The PDK used here is IHP SG13G2 with a modified .lib file: the timing, capacitance and power values were changed, while the .lef, .gds and wire RC files are unchanged. All results below are for the modified .lib, and differ from what the original PDK gives.

[src/rtl/instruction_decoder.sv]
// Fetch-side instruction decoder for the MPU341 core: instruction register, zero flag,
// combinational datapath decode and jump-squash control towards program_sequencer.
module instruction_decoder (
    input  logic       clk,
    input  logic       reset_n,
    input  logic       sync_reset,
    input  logic [7:0] pm_data,
    input  logic       alu_zero,
    output logic [7:0] ir,
    output logic       jmp,
    output logic       jmp_nz,
    output logic [3:0] jmp_addr,
    output logic       dont_jmp,
    output logic [7:0] reg_en,
    output logic [3:0] src_sel,
    output logic       alu_en,
    output logic [2:0] alu_func,
    output logic [2:0] alu_y_sel
);

    localparam logic [7:0] NOP_OPCODE = 8'hC0;

    logic [7:0] ir_r;
    logic       zero_r;
    logic       taken_s;
    logic       jmp_s;
    logic       jmp_nz_s;
    logic [7:0] reg_en_s;
    logic [3:0] src_sel_s;
    logic       alu_en_s;
    logic [2:0] alu_func_s;
    logic [2:0] alu_y_sel_s;

    // Squash depends only on the IR and flag, so no squash state survives any reset.
    assign taken_s = jmp_s | (jmp_nz_s & ~zero_r);

    // Instruction register and zero flag.
    always_ff @(posedge clk or negedge reset_n) begin
        if (!reset_n) begin
            ir_r   <= NOP_OPCODE;
            zero_r <= 1'b0;
        end else if (sync_reset) begin
            ir_r   <= NOP_OPCODE;
            zero_r <= 1'b0;
        end else begin
            ir_r <= taken_s ? NOP_OPCODE : pm_data;
            if (alu_en_s) begin
                zero_r <= alu_zero;
            end else begin
                zero_r <= zero_r;
            end
        end
    end

    // Opcode decode: move 0ddd_ssss, ALU 10ff_fyyy, NOP 110x_xxxx, jmp 1110_aaaa, jmp_nz 1111_aaaa.
    always_comb begin
        jmp_s       = 1'b0;
        jmp_nz_s    = 1'b0;
        reg_en_s    = 8'h00;
        src_sel_s   = 4'h0;
        alu_en_s    = 1'b0;
        alu_func_s  = 3'b000;
        alu_y_sel_s = 3'b000;
        case (ir_r[7:4])
            4'b0000, 4'b0001, 4'b0010, 4'b0011,
            4'b0100, 4'b0101, 4'b0110, 4'b0111: begin
                reg_en_s  = 8'h01 << ir_r[6:4];
                src_sel_s = ir_r[3:0];
            end
            4'b1000, 4'b1001, 4'b1010, 4'b1011: begin
                alu_en_s    = 1'b1;
                alu_func_s  = ir_r[5:3];
                alu_y_sel_s = ir_r[2:0];
            end
            4'b1110: begin
                jmp_s = 1'b1;
            end
            4'b1111: begin
                jmp_nz_s = 1'b1;
            end
            default: begin
                jmp_s    = 1'b0;
                jmp_nz_s = 1'b0;
            end
        endcase
    end

    assign ir        = ir_r;
    assign dont_jmp  = zero_r;
    assign jmp       = jmp_s;
    assign jmp_nz    = jmp_nz_s;
    assign jmp_addr  = ir_r[3:0];
    assign reg_en    = reg_en_s;
    assign src_sel   = src_sel_s;
    assign alu_en    = alu_en_s;
    assign alu_func  = alu_func_s;
    assign alu_y_sel = alu_y_sel_s;

endmodule

[config.mk]
export PLATFORM = ihp-sg13g2
export DESIGN_NAME = instruction_decoder
export DESIGN_NICKNAME = d
export VERILOG_FILES = /design/src/rtl/instruction_decoder.sv
export SDC_FILE = /design/constraint.sdc
export NUM_CORES = 1
export LEC_CHECK = 0
export BUFFER_PORTS_ARGS = -buffer_cell sg13g2_buf_2
export CORE_AREA = 24 24 87 90
export CTS_BUF_LIST = sg13g2_buf_2
export DETAILED_ROUTE_END_ITERATION = 8
export DIE_AREA = 0 0 111 114
export LIB_FILES = /design/modified/sg13g2_stdcell_typ_1p20V_25C.lib
export PLACE_DENSITY = 0.63
export SYNTH_ARGS = -nofsm -noshare
export SYNTH_HDL_FRONTEND = slang
export SYNTH_SLANG_ARGS = --single-unit
[constraint.sdc]
create_clock -name clk -period 0.8 [get_ports clk]
set_clock_uncertainty 0.2 [all_clocks]
set_input_delay 0.16 -clock clk [delete_from_list [all_inputs] [get_ports clk]]
set_output_delay 0.16 -clock clk [all_outputs]
set_load 0.01 [all_outputs]
[ihp-sg13g2_excerpts/config.mk]
# Some lines of ihp-sg13g2/config.mk
# The design's config.mk overrides what is set with ?=.
export DONT_USE_CELLS += \
sg13g2_lgcp_1 \
sg13g2_sighold \
sg13g2_slgcp_1 \
sg13g2_dfrbp_2
export CORE_MARGIN ?= 17.5
export PLACE_DENSITY ?= 0.65
export MIN_ROUTING_LAYER    ?= Metal2
export MAX_ROUTING_LAYER    ?= Metal5
[ihp-sg13g2_excerpts/tech.lef]
# Some lines of ihp-sg13g2/lef/sg13g2_tech.lef
LAYER Metal1
  TYPE ROUTING ;
  DIRECTION HORIZONTAL ;
  PITCH 0.42 ;
  WIDTH 0.16 ;
END Metal1
LAYER Metal2
  TYPE ROUTING ;
  DIRECTION VERTICAL ;
  PITCH 0.48 ;
  WIDTH 0.20 ;
END Metal2
LAYER Metal3
  TYPE ROUTING ;
  DIRECTION HORIZONTAL ;
  PITCH 0.42 ;
  WIDTH 0.20 ;
END Metal3
LAYER Metal4
  TYPE ROUTING ;
  DIRECTION VERTICAL ;
  PITCH 0.48 ;
  WIDTH 0.20 ;
END Metal4
LAYER Metal5
  TYPE ROUTING ;
  DIRECTION HORIZONTAL ;
  PITCH 0.42 ;
  WIDTH 0.20 ;
END Metal5
# Some lines of ihp-sg13g2/lef/sg13g2_stdcell.lef
SITE CoreSite
  CLASS CORE ;
  SIZE 0.48 BY 3.78 ;
END CoreSite
[ihp-sg13g2_excerpts/setRC.tcl]
# Some lines of ihp-sg13g2/setRC.tcl
# Resistance in kohm and capacitance in pF, per um of wire. Final timing uses extracted values instead.
set_layer_rc -layer Metal2 -resistance 2.53519E-03 -capacitance 1.69121E-04
set_layer_rc -layer Metal3 -resistance 1.54329E-03 -capacitance 1.82832E-04
set_layer_rc -layer Metal4 -resistance 6.31424E-04 -capacitance 1.66454E-04
set_layer_rc -layer Metal5 -resistance 6.84051E-04 -capacitance 8.57431E-05
set_wire_rc -signal -resistance 2.07259E-03 -capacitance 1.73072E-04
set_wire_rc -clock -resistance 2.48603E-03 -capacitance 1.44812E-04
[ihp-sg13g2_excerpts/modified/cells.lib]
/* modified .lib: these are not the original PDK's values */
/* An excerpt, not the whole library; the values are the modified ones that the flow read. Cells:
   for some kinds of gate, the type with the most total area after synthesis (run 1). Some cells of
   the worst setup path after synthesis (run 1) are included. Some of that path's arcs have their
   delay table, with only the index points near the path's slews and loads. Further tables are
   examples, with their first few index points only. Other cells, attributes and tables are omitted.
   */
/* /design/modified/sg13g2_stdcell_typ_1p20V_25C.lib (modified) */
library (sg13g2_stdcell_typ_1p20V_25C) {
  delay_model : table_lookup;
  capacitive_load_unit (1,pf);
  leakage_power_unit : "1pW";
  time_unit : "1ns";
  voltage_unit : "1V";
  nom_voltage : 1.2;
  power_lut_template (POWER_7x7ds1) {
    variable_1 : input_transition_time;
    variable_2 : total_output_net_capacitance;
  }
  lu_table_template (TIMING_DELAY_7x7ds1) {
    variable_1 : input_net_transition;
    variable_2 : total_output_net_capacitance;
  }
  power_lut_template (passive_POWER_7x1ds1) {
    variable_1 : input_transition_time;
  }
  cell (sg13g2_a21oi_1) {
    area : 9.072;
    cell_leakage_power : 117.911;
    pin (Y) {
      direction : "output";
      function : "!((A1*A2)+B1)";
      timing () {
        related_pin : "A1";
        timing_sense : negative_unate;
        timing_type : combinational;
        cell_rise (TIMING_DELAY_7x7ds1) {
          index_1 ("0.0186, 0.0966, 0.174");
          index_2 ("0.001, 0.0234, 0.039");
          values ( \
            "0.0464411, 0.176916, 0.266049", \
            "0.0719213, 0.20905, 0.298603", \
            "0.0858692, 0.236067, 0.326759" \
          );
        }
      }
    }
    pin (A1) {
      direction : "input";
      capacitance : 0.00268239;
      rise_capacitance : 0.00265747;
      fall_capacitance : 0.00270731;
    }
    pin (A2) {
      direction : "input";
      capacitance : 0.00271405;
      rise_capacitance : 0.00275528;
      fall_capacitance : 0.00267281;
    }
    pin (B1) {
      direction : "input";
      capacitance : 0.00256168;
      rise_capacitance : 0.00262443;
      fall_capacitance : 0.00249893;
    }
  }
  cell (sg13g2_and2_1) {
    area : 9.072;
    cell_leakage_power : 194.03;
    pin (X) {
      direction : "output";
      function : "(A*B)";
      timing () {
        related_pin : "A";
        timing_sense : positive_unate;
        timing_type : combinational;
        cell_rise (TIMING_DELAY_7x7ds1) {
          index_1 ("0.0186, 0.0966");
          index_2 ("0.001, 0.0234");
          values ( \
            "0.0616567, 0.125626", \
            "0.0915931, 0.156468" \
          );
        }
      }
      internal_power () {
        related_pin : "B";
        rise_power (POWER_7x7ds1) {
          index_1 ("0.0186, 0.0966, 0.174");
          index_2 ("0.001, 0.0234, 0.039");
          values ( \
            "0.0074695, 0.00785422, 0.00785646", \
            "0.00723385, 0.00757823, 0.00767032", \
            "0.00719092, 0.00747799, 0.00751122" \
          );
        }
      }
    }
    pin (A) {
      direction : "input";
      capacitance : 0.00200862;
      rise_capacitance : 0.00201005;
      fall_capacitance : 0.00200718;
    }
    pin (B) {
      direction : "input";
      capacitance : 0.00200353;
      rise_capacitance : 0.00204571;
      fall_capacitance : 0.00196136;
    }
  }
  cell (sg13g2_buf_1) {
    area : 7.2576;
    cell_leakage_power : 169.888;
    pin (X) {
      direction : "output";
      function : "A";
      timing () {
        related_pin : "A";
        timing_sense : positive_unate;
        timing_type : combinational;
        cell_rise (TIMING_DELAY_7x7ds1) {
          index_1 ("0.0186, 0.0966, 0.174");
          index_2 ("0.001, 0.0234, 0.039");
          values ( \
            "0.0303175, 0.0703421, 0.0969235", \
            "0.0506143, 0.0910291, 0.117654", \
            "0.0633107, 0.104175, 0.130749" \
          );
        }
      }
    }
    pin (A) {
      direction : "input";
      capacitance : 0.00190125;
      rise_capacitance : 0.00192589;
      fall_capacitance : 0.0018766;
    }
  }
  cell (sg13g2_dfrbpq_1) {
    area : 48.9888;
    cell_leakage_power : 893.403;
    pin (Q) {
      direction : "output";
      function : "IQ";
      timing () {
        related_pin : "CLK";
        timing_sense : non_unate;
        timing_type : rising_edge;
        cell_rise (TIMING_DELAY_7x7ds1) {
          index_1 ("0.0186, 0.0966");
          index_2 ("0.001, 0.0234");
          values ( \
            "0.156312, 0.221556", \
            "0.193883, 0.259702" \
          );
        }
      }
    }
    pin (CLK) {
      direction : "input";
      capacitance : 0.00191108;
      rise_capacitance : 0.00204885;
      fall_capacitance : 0.00175034;
      internal_power () {
        rise_power (passive_POWER_7x1ds1) {
          index_1 ("0.0186, 0.0966, 0.174");
          values ( \
            "0.00541293, 0.00522364, 0.00523658" \
          );
        }
      }
    }
    pin (D) {
      direction : "input";
      capacitance : 0.000979538;
      rise_capacitance : 0.000972576;
      fall_capacitance : 0.000986507;
    }
    pin (RESET_B) {
      direction : "input";
      capacitance : 0.0035098;
      rise_capacitance : 0.00351665;
      fall_capacitance : 0.00350408;
    }
    ff (IQ,IQN) {
      clear : "RESET_B'";
      clocked_on : "CLK";
      next_state : "D";
    }
  }
  cell (sg13g2_inv_1) {
    area : 5.4432;
    cell_leakage_power : 68.6735;
    pin (Y) {
      direction : "output";
      function : "!(A)";
      timing () {
        related_pin : "A";
        timing_sense : negative_unate;
        timing_type : combinational;
        cell_fall (TIMING_DELAY_7x7ds1) {
          index_1 ("0.0966, 0.174");
          index_2 ("0.001, 0.0234");
          values ( \
            "0.0257947, 0.0766025", \
            "0.0327644, 0.0987318" \
          );
        }
      }
    }
    pin (A) {
      direction : "input";
      capacitance : 0.00229396;
      rise_capacitance : 0.00233536;
      fall_capacitance : 0.00225257;
    }
  }
  cell (sg13g2_nand2_1) {
    area : 7.2576;
    cell_leakage_power : 121.056;
    pin (Y) {
      direction : "output";
      function : "!(A*B)";
      timing () {
        related_pin : "A";
        timing_sense : negative_unate;
        timing_type : combinational;
        cell_rise (TIMING_DELAY_7x7ds1) {
          index_1 ("0.0186, 0.0966, 0.174");
          index_2 ("0.001, 0.0234");
          values ( \
            "0.0229452, 0.0877289", \
            "0.0441427, 0.130808", \
            "0.0547211, 0.164941" \
          );
        }
      }
    }
    pin (A) {
      direction : "input";
      capacitance : 0.00187585;
      rise_capacitance : 0.00190297;
      fall_capacitance : 0.00184874;
    }
    pin (B) {
      direction : "input";
      capacitance : 0.00193578;
      rise_capacitance : 0.00201242;
      fall_capacitance : 0.00185913;
    }
  }
  cell (sg13g2_nor3_1) {
    area : 9.072;
    cell_leakage_power : 143.577;
    pin (Y) {
      direction : "output";
      function : "!(A+B+C)";
      timing () {
        related_pin : "C";
        timing_sense : negative_unate;
        timing_type : combinational;
        cell_fall (TIMING_DELAY_7x7ds1) {
          index_1 ("0.174, 0.3294, 0.6408");
          index_2 ("0.001, 0.0234, 0.039");
          values ( \
            "0.0663894, 0.170704, 0.217941", \
            "0.0834701, 0.227439, 0.288463", \
            "0.104478, 0.309872, 0.393297" \
          );
        }
      }
      internal_power () {
        related_pin : "C";
        rise_power (POWER_7x7ds1) {
          index_1 ("0.0186, 0.0966");
          index_2 ("0.001, 0.0234");
          values ( \
            "0.00303792, 0.00337209", \
            "0.00289986, 0.00315269" \
          );
        }
      }
    }
    pin (A) {
      direction : "input";
      capacitance : 0.00231845;
      rise_capacitance : 0.002287;
      fall_capacitance : 0.0023499;
    }
    pin (B) {
      direction : "input";
      capacitance : 0.00232714;
      rise_capacitance : 0.00231974;
      fall_capacitance : 0.00233455;
    }
    pin (C) {
      direction : "input";
      capacitance : 0.00223205;
      rise_capacitance : 0.00229166;
      fall_capacitance : 0.00217243;
    }
  }
  cell (sg13g2_nor4_2) {
    area : 21.7728;
    pin (Y) {
      direction : "output";
      function : "!(A+B+C+D)";
      timing () {
        related_pin : "A";
        timing_sense : negative_unate;
        timing_type : combinational;
        cell_rise (TIMING_DELAY_7x7ds1) {
          index_1 ("0.0186, 0.0966");
          index_2 ("0.001, 0.0468");
          values ( \
            "0.123436, 0.428587", \
            "0.151693, 0.457453" \
          );
        }
      }
    }
    pin (A) {
      direction : "input";
      capacitance : 0.00443434;
      rise_capacitance : 0.00438311;
      fall_capacitance : 0.00448556;
    }
    pin (B) {
      direction : "input";
      capacitance : 0.00440221;
      rise_capacitance : 0.00438885;
      fall_capacitance : 0.00441556;
    }
    pin (C) {
      direction : "input";
      capacitance : 0.00436749;
      rise_capacitance : 0.00438912;
      fall_capacitance : 0.00434586;
    }
    pin (D) {
      direction : "input";
      capacitance : 0.00426116;
      rise_capacitance : 0.00440338;
      fall_capacitance : 0.00411893;
    }
  }
}
The following results are with the modified .lib, not the original.
### Use of the excerpt's cells after synthesis (run 1)

Cells by type:

| library cell | count | area of all instances (um^2) |
|---|---|---|
| dfrbpq_1 | 9 | 440.9 |
| nor3_1 | 12 | 108.9 |
| and2_1 | 11 | 99.8 |
| inv_1 | 9 | 49.0 |
| nand2_1 | 5 | 36.3 |
| buf_1 | 4 | 29.0 |
| nor4_2 | 1 | 21.8 |
| a21oi_1 | 1 | 9.1 |
| other types (4) | 10 | 98.0 |
| all cells | 62 | 892.7 |

### Cell delays on the worst setup path before layout (run 1)

No wires, ideal clock.

| start of the path | value |
|---|---|
| path kind | register to register |
| clock arrival at the launching flip-flop | 0.0000 ns |

Arcs:

| library cell | timing arc | edges | input transition (ns) | output load (pF) | arc delay (ns) | arrival at the output (ns) |
|---|---|---|---|---|---|---|
| dfrbpq_1 | CLK to Q | rise to rise | 0.0000 | 0.0230 | 0.2114 | 0.2114 |
| inv_1 | A to Y | rise to fall | 0.1018 | 0.0063 | 0.0386 | 0.2500 |
| nor4_2 | A to Y | fall to rise | 0.0268 | 0.0183 | 0.2419 | 0.4919 |
| nor3_1 | C to Y | rise to fall | 0.2381 | 0.0010 | 0.0734 | 0.5653 |

| end of the path | value |
|---|---|
| arrival | 0.5653 ns |
| required time | 0.4696 ns |
| slack | -0.0957 ns |

The following results are with the modified .lib, not the original.
==> impl_metrics.ini, run 1 <==
[outcome]
status = complete, but fails checks
violations = setup timing

[worst_setup_path]
r2r_cells = 7
crit_path_end_kind = output port
cp.required_ns = 0.44
r2r_setup_slack_ns = -0.10
worstPathArrival_ns = 0.57
crit_path_start_kind = flip-flop
worstSetupPathType = reg2out
path_max_fanout = 6

[final_layout]
layout.nets = 159
area_delta_synth_final_pct = 105
fill_cells = 249
seqCellArea_um2 = 448
multiInputGateArea_um2 = 463
layout-drive-gt1-share_pct = 58.2
diodes = 0

[floorplanning]
rows = 16
ioPinCount = 46
nWellTaps = 0
die_w_um = 111
core_area_mm2 = 0.00380
die_area_mm2 = 0.0127
start_util_pct = 23.5
die_h_um = 114

[timing]
slew_headroom_pct = 94.3
hold_viol = 0
worst_pin_slew_ns = 0.143
final-setup-viol-count = 31
drv_fanout = 0
fmax_mhz = 1070
finalCritPeriodShare_pct = 116
slew_viol_final = 0
setup_slack_ns = -0.131
whs_ns = 0.0104
rsz0062_at_grt = yes
final.min_clock_period_ns = 0.931
setup_tns_ns = -2.95

[logic_synthesis]
syn-cell-area_um2 = 893
netlist_instances = 62
synth_cell_type_count = 12
seq_area_frac_synth_pct = 49.4
synth_flop_cell = dfrbpq_1
synth_most_common_cell = nor3_1
yosys.area.top_type = dfrbpq_1
yosysWarnings = 1
synth_common_cells = 12 x nor3_1, 11 x and2_1, 9 x dfrbpq_1, 9 x inv_1, 6 x nor2_1
synthesis.nets = 74
syn_avg_cell_area_um2 = 14.4
ys_seq_elements = 9
yosys-top-cells-area = dfrbpq_1 49%, nor3_1 12%, and2_1 11%
yosysTopAreaCellShare_pct = 49.4

[drt]
wl_um = 3390
dr_wl_metal3_um = 1300
metal4_length_um = 94
firstDrtPassIters = 4
vias = 672
drc_errors = 0
ant_nets = 0
wl_metal2_um = 1990
topRoutingLayerUsed = Metal5
vias_per_cell = 4.60
avgRoutedWirePerCell_um = 23.2
drt_iter0_markers = 48

[cts]
cts_tree = built
cts_buffers = 3
htree_num_levels = 1
root_buffer = buf_2
clkTransAtPathRegs_ns = 0.03
clock_latency_ns = 0.09
cts.sinks = 9
clock_path_buffers = 2

[placement]
hpwl_um = 2490
gp_routability_congestion = 0.559
numPortBuffers = 45

[global_routing]
grt_pass1_wl_um = 4850
overflow = 0
grt_usage_pct = 3.71
antenna_found_initial = 0
grt_pass1_vias = 702
grt_max_degree = 9

[worst_hold_path]
hold_depth = 3
hold_class = in2reg

[flow_run]
max-cap-violations = 0

[pwr]
ir_worst_vdd_mv = 2.86
power_uw = 699
power.density_mw_per_mm2 = 382
p_leak_uw = 0.177
[layout by cell type (no fill, tap or decap), drive strengths merged]
master,synthesis,routed
a21oi,1,1
and2,11,11
buf,5,80
dfrbpq,9,9
dlygate4sd3,0,9
inv,9,9
nand2,5,5
nand2b,2,2
nor2,6,6
nor2b,1,1
nor3,12,12
nor4,1,1
[worst max-delay path, cell delays in order, from the launching register on]
cell and delay [ns]:
dfrbpq_2 0.18, nor2b_2 0.11, buf_2 0.06, and2_1 0.08, buf_2 0.05
[power breakdown]
| part | internal [µW] | switching (µW) | total (µW) |
|---|---|---|---|
| Sequential | 314 | 11.6 | 326 |
| Combinational | 118 | 92.5 | 211 |
| Clock | 89.0 | 72.9 | 162 |
[final timing paths]
kind,end,start
worst min-delay path,dont_jmp,alu_zero
max in group asynchronous,ir[2],reset_n
worst max register to register,dont_jmp,ir[6]
worst max-delay path,alu_func[2],ir[6]
worst min register to register,dont_jmp,dont_jmp
min in group asynchronous,ir[0],reset_n
[timing repair]
item	CTS	global route
setup buffers	6	5
pin swaps	5	3
hold endpoints to repair	8	0
hold buffers	9	0
endpoints found under the setup margin	30	32
resized for setup	22	4
[registers in the layout, indices dropped and copies added, names as in the netlist]
register	flops
dont_jmp	1
ir	8
[final cells by class]
class,count,area share (%)
timing repair buffer,85,45.4
multi-input combinational,39,25.3
sequential,9,24.5
inverter,9,2.87
clock buffer,4,1.98
[kinds of logic (layout without fill, tap and decap cells)]
logic type	Yosys count	count (layout)	synth area share [%]
AOI/OAI and AO/OA	1	1	1.02
and+or+nand+nor	38	38	38.2
buffers and inverters	14	98	11.4
DFF	9	9	49.4
[metal layers]
layer,up-vias,GRT usage [%]
Metal5,-,0
Metal4,2,0
Metal3,19,4.83
Metal2,286,10.9
Metal1,365,-
[through the flow]
stage,setup WS [ns],utilization [%],instances,instance area [µm²]
CTS,-0.129,46.5,141,1770
detailed placement,-0.0475,37.3,122,1420
floorplan,-0.0602,-,62,909
global route,-0.189,48.1,146,1830
global placement,-0.0225,37.3,122,1420
finish,-0.131,48.1,146,1830
No activity file was read; power rests on OpenSTA's default activity.
==> inputs of run 2 (changes only) <==
PLACE_DENSITY = 0.61   (was 0.63)
The following results are with the modified .lib, not the original.
==> impl_metrics.ini, run 2 (synthesized netlist as in run 1, its figures left out) <==
[global_routing]
grt_pass1_vias = 704
grt_pass1_wl_um = 4740
grt_util_metal3_pct = 5.06
grt-busiest-layer = Metal2
grt_usage_pct = 3.56
grt_use_metal2_pct = 9.83
metal4_usage_pct = 0
grt_max_degree = 9
overflow = 0
antenna_found_initial = 0

[floorplanning]
rows = 16
nWellTaps = 0
start_util_pct = 23.5
ioPinCount = 46
die_w_um = 111
die_area_mm2 = 0.0127
core_area_mm2 = 0.00380
die_h_um = 114

[timing]
worst_pin_slew_ns = 0.119
fmax_mhz = 1080
hold_viol = 0
slew_headroom_pct = 95.2
rsz0062_at_grt = yes
final.min_clock_period_ns = 0.922
slew_viol_final = 0
finalCritPeriodShare_pct = 115
final-setup-viol-count = 32
setup_slack_ns = -0.122
drv_fanout = 0

[cts]
htree_num_levels = 1
clock_latency_ns = 0.08
cts.sinks = 9
cts_buffers = 3
cts_tree = built
clkTransAtPathRegs_ns = 0.02
clock_path_buffers = 2
root_buffer = buf_2

[drt]
drc_errors = 0
wl_um = 3300
drt_iter0_markers = 32
vias = 670
ant_nets = 0
avgRoutedWirePerCell_um = 22.6
vias_per_cell = 4.59
firstDrtPassIters = 4

[worst_setup_path]
r2r_setup_slack_ns = -0.08
worstReg2RegEnd = ir[3]
crit_path_end_kind = output port
worstPathArrival_ns = 0.56
path_max_fanout = 4
reg2reg_from = ir[7]
r2r_cells = 5
cp.required_ns = 0.44
crit_path_start_kind = flip-flop
worstSetupPathType = reg2out

[pwr]
seqPwrFrac_pct = 47.6
power.density_mw_per_mm2 = 380
internal-power_uw = 516
clkPwrFrac_pct = 22.7
p_comb_share_pct = 29.7
ir_worst_vdd_mv = 3.99
p_sw_share_pct = 24.8
p_leak_uw = 0.183
p_sw_uw = 171

[worst_hold_path]
hold_class = in2async

[final_layout]
fin_cells = 146
postLayoutCellArea_mm2 = 0.00181
layout.nets = 159
fill_cells = 237
final_cell_mix = 61 x buf_2, 18 x buf_1, 11 x and2_1, 10 x nor3_2, 9 x dlygate4sd3_1
area_delta_synth_final_pct = 102
largest_reg_flops = 8
diodes = 0
layout-drive-gt1-share_pct = 61.6
layout_commonest_cell = buf_2

[outcome]
status = complete, but fails checks
violations = setup timing

[flow_run]
max-cap-violations = 0

[placement]
hpwl_um = 2560
gp_routability_congestion = 0.578
place_area_mm2 = 0.00142
numPortBuffers = 45
dp.cells = 123
-- run 2: layout make-up --
| class | instances | area [µm²] | share of cell area [%] |
|---|---|---|---|
| multi-input combinational | 39 | 459 | 25.4 |
| clock buffer | 4 | 36.3 | 2.01 |
| inverter | 9 | 52.6 | 2.91 |
| sequential | 9 | 448 | 24.8 |
| timing repair buffer | 85 | 809 | 44.8 |
-- run 2: worst max path at each step --
stage	start	end	slack, ns	cells past startpoint
6_report	ir[6]	reg_en[7]	-0.12	6
5_1_grt	ir[6]	reg_en[4]	-0.17	5
4_1_cts	ir[6]	alu_func[2]	-0.12	4
3_5_place_dp	ir[6]	reg_en[7]	-0.04	5
3_3_place_gp	ir[6]	reg_en[4]	-0.03	5
2_1_floorplan	ir[7]	ir[4]	-0.06	3
-- run 2: metrics by stage --
step	setup slack, ns	setup TNS (ns)	total power, µW	utilization (%)	hold slack [ns]
2_1_floorplan	-0.0602	-0.858	385	-	0.0112
3_3_place_gp	-0.0258	-0.219	474	37.4	0.0594
3_5_place_dp	-0.0410	-0.274	476	37.4	0.0602
4_1_cts	-0.115	-2.60	675	45.0	0.0150
5_1_grt	-0.173	-4.18	735	47.5	0.0123
6_report	-0.122	-2.66	686	47.5	0.0209
-- run 2: power by group through the flow --
stage | registers, µW | clock network, µW | logic, µW
2_1_floorplan | 333 | 0 | 52.8
3_3_place_gp | 329 | 0 | 145
3_5_place_dp | 329 | 0 | 147
4_1_cts | 327 | 160 | 188
5_1_grt | 329 | 179 | 227
6_report | 327 | 156 | 204
-- run 2: timing repair --
action | CTS | global route
setup endpoints to repair | 23 | 32
gates cloned | 0 | 0
hold buffers | 9 | 0
pin swaps | 4 | 4
endpoints found under the hold margin | 8 | 0
resized for setup | 19 | 11
setup buffers | 7 | 4
-- run 2: layer usage --
layer / part of all wire [%] / routed length [µm] / vias to the layer above
Metal3: 39 / 1290 / 6
Metal4: 1.2 / 40 / 0
Metal5: 0 / 0 / -
Metal1: - / - / 364
Metal2: 60 / 1970 / 300
-- run 2: worst max-delay path: stages, from the launching register on --
cell,delay (ns)
dfrbpq_2,0.18
buf_2,0.05
inv_2,0.02
nand2_2,0.07
buf_2,0.06
nor2_2,0.05
buf_2,0.05
==> inputs of run 3 (changes only) <==
PLACE_DENSITY = 0.53   (was 0.61)
The following results are with the modified .lib, not the original.
==> impl_metrics.ini, run 3 (synthesized netlist as in run 1, its figures left out) <==
[outcome]
status = complete, but fails checks
violations = setup timing

[timing]
drv_fanout = 0
fmax_mhz = 1090
hold_viol = 0
setup_tns_ns = -2.27
worst_pin_slew_ns = 0.107
final.min_clock_period_ns = 0.920
final-setup-viol-count = 31
rsz0062_at_grt = yes
slew_viol_final = 0
setup_slack_ns = -0.120
slew_headroom_pct = 95.8
finalCritPeriodShare_pct = 115

[drt]
drt_iter0_markers = 16
avgRoutedWirePerCell_um = 22.0
drc_errors = 0
ant_nets = 0
wl_um = 3080
firstDrtPassIters = 3
vias_per_cell = 4.55
vias = 637

[final_layout]
layout_commonest_cell = buf_2
layout.nets = 153
final_cell_mix = 57 x buf_2, 12 x nor3_2, 12 x buf_1, 11 x and2_1, 9 x dlygate4sd3_1
postLayoutCellArea_mm2 = 0.00184
layout-drive-gt1-share_pct = 65.7
largest_reg_flops = 8
fin_util_pct = 48.4
area_delta_synth_final_pct = 106
fin_cells = 140
diodes = 0

[worst_setup_path]
cp.required_ns = 0.44
crit_path_end_kind = output port
critPathTopFamily = flip-flops
path_cells = nor2b_2 > buf_2 > and2_1 > buf_2
cpMostUsedCell = buf_2
cp_slowest_cell = dfrbpq_2
path_max_fanout = 3
r2r_setup_slack_ns = -0.04
crit_path_start_kind = flip-flop
worstPathArrival_ns = 0.56
worst-path-buf-inv = 2
worstSetupPathType = reg2out
critPathMaxStageDelay_ns = 0.18

[cts]
clkTransAtPathRegs_ns = 0.03
clock_path_buffers = 2
htree_num_levels = 1
cts_tree = built
cts.sinks = 9
root_buffer = buf_2
clock_latency_ns = 0.09
cts_buffers = 3

[floorplanning]
nWellTaps = 0
rows = 16
die_area_mm2 = 0.0127
die_w_um = 111
core_area_mm2 = 0.00380
ioPinCount = 46
start_util_pct = 23.5
die_h_um = 114

[placement]
place_area_mm2 = 0.00137
dp.cells = 116
numPortBuffers = 45
post-place-ws_ns = -0.0439
gp_routability_congestion = 0.548
hpwl_um = 2470

[pwr]
power.density_mw_per_mm2 = 381
p_leak_uw = 0.180
ir_worst_vdd_mv = 2.47

[global_routing]
grt_pass1_vias = 699
grt_max_degree = 9
grt_pass1_wl_um = 4460
grt_usage_pct = 3.29
antenna_found_initial = 0
overflow = 0

[flow_run]
max-cap-violations = 0

[worst_hold_path]
hold_class = in2reg
run 3: cell types whose count changed in the layout (fill, tap and decap cells not counted), sizes merged:
| cell | change |
|---|---|
| buf | -6 |
run 3: report_power, final:
group / switching, µW / total, µW / internal [µW]
Sequential: 12.4 / 327 / 314
Clock: 73.6 / 163 / 89.0
Combinational: 88.5 / 211 / 122
run 3: worst reg2reg max path, stage delays in order, from the launching register on:
cell,delay [ns]
dfrbpq_2,0.19
buf_2,0.05
inv_4,0.02
nor4_2,0.14
buf_4,0.09
nor3_2,0.03
run 3: path summary, 6_finish.rpt:
check,startpoint,end,cells past startpoint
setup / recovery,ir[6],alu_func[1],4
hold / removal,alu_zero,dont_jmp,3
setup reg to reg,ir[5],ir[3],5
hold reg to reg,dont_jmp,dont_jmp,3
max in group asynchronous,reset_n,dont_jmp,2
min in group asynchronous,reset_n,ir[0],1
run 3: final cells by class:
| cell class | count | area [µm²] |
|---|---|---|
| Clock buffer | 4 | 36.3 |
| Fill cell | 244 | 1960 |
| Inverter | 9 | 54.4 |
| Multi-Input combinational cell | 39 | 477 |
| Sequential cell | 9 | 448 |
| Timing Repair Buffer | 79 | 824 |
run 3: metal layers:
| metal | GRT usage, % | vias to the layer above | routed length, µm |
|---|---|---|---|
| Metal1 | - | 355 | - |
| Metal3 | 5.34 | 0 | 1430 |
| Metal5 | 0 | - | 0 |
| Metal2 | 8.18 | 282 | 1660 |
| Metal4 | 0 | 0 | 0 |
run 3: metrics by stage:
stage	hold WS (ns)	power, µW
detailed placement	0.0571	470
CTS	0.0148	685
global placement	0.0586	469
floorplan	0.0112	385
global route	0.0140	751
finish	0.0156	700
run 3: timing repair:
action | CTS | global route
hold buffers | 9 | 0
hold endpoints to repair | 8 | 0
gates resized for setup | 20 | 18
setup endpoints to repair | 22 | 32
pin swaps | 7 | 1
setup buffers | 7 | 5
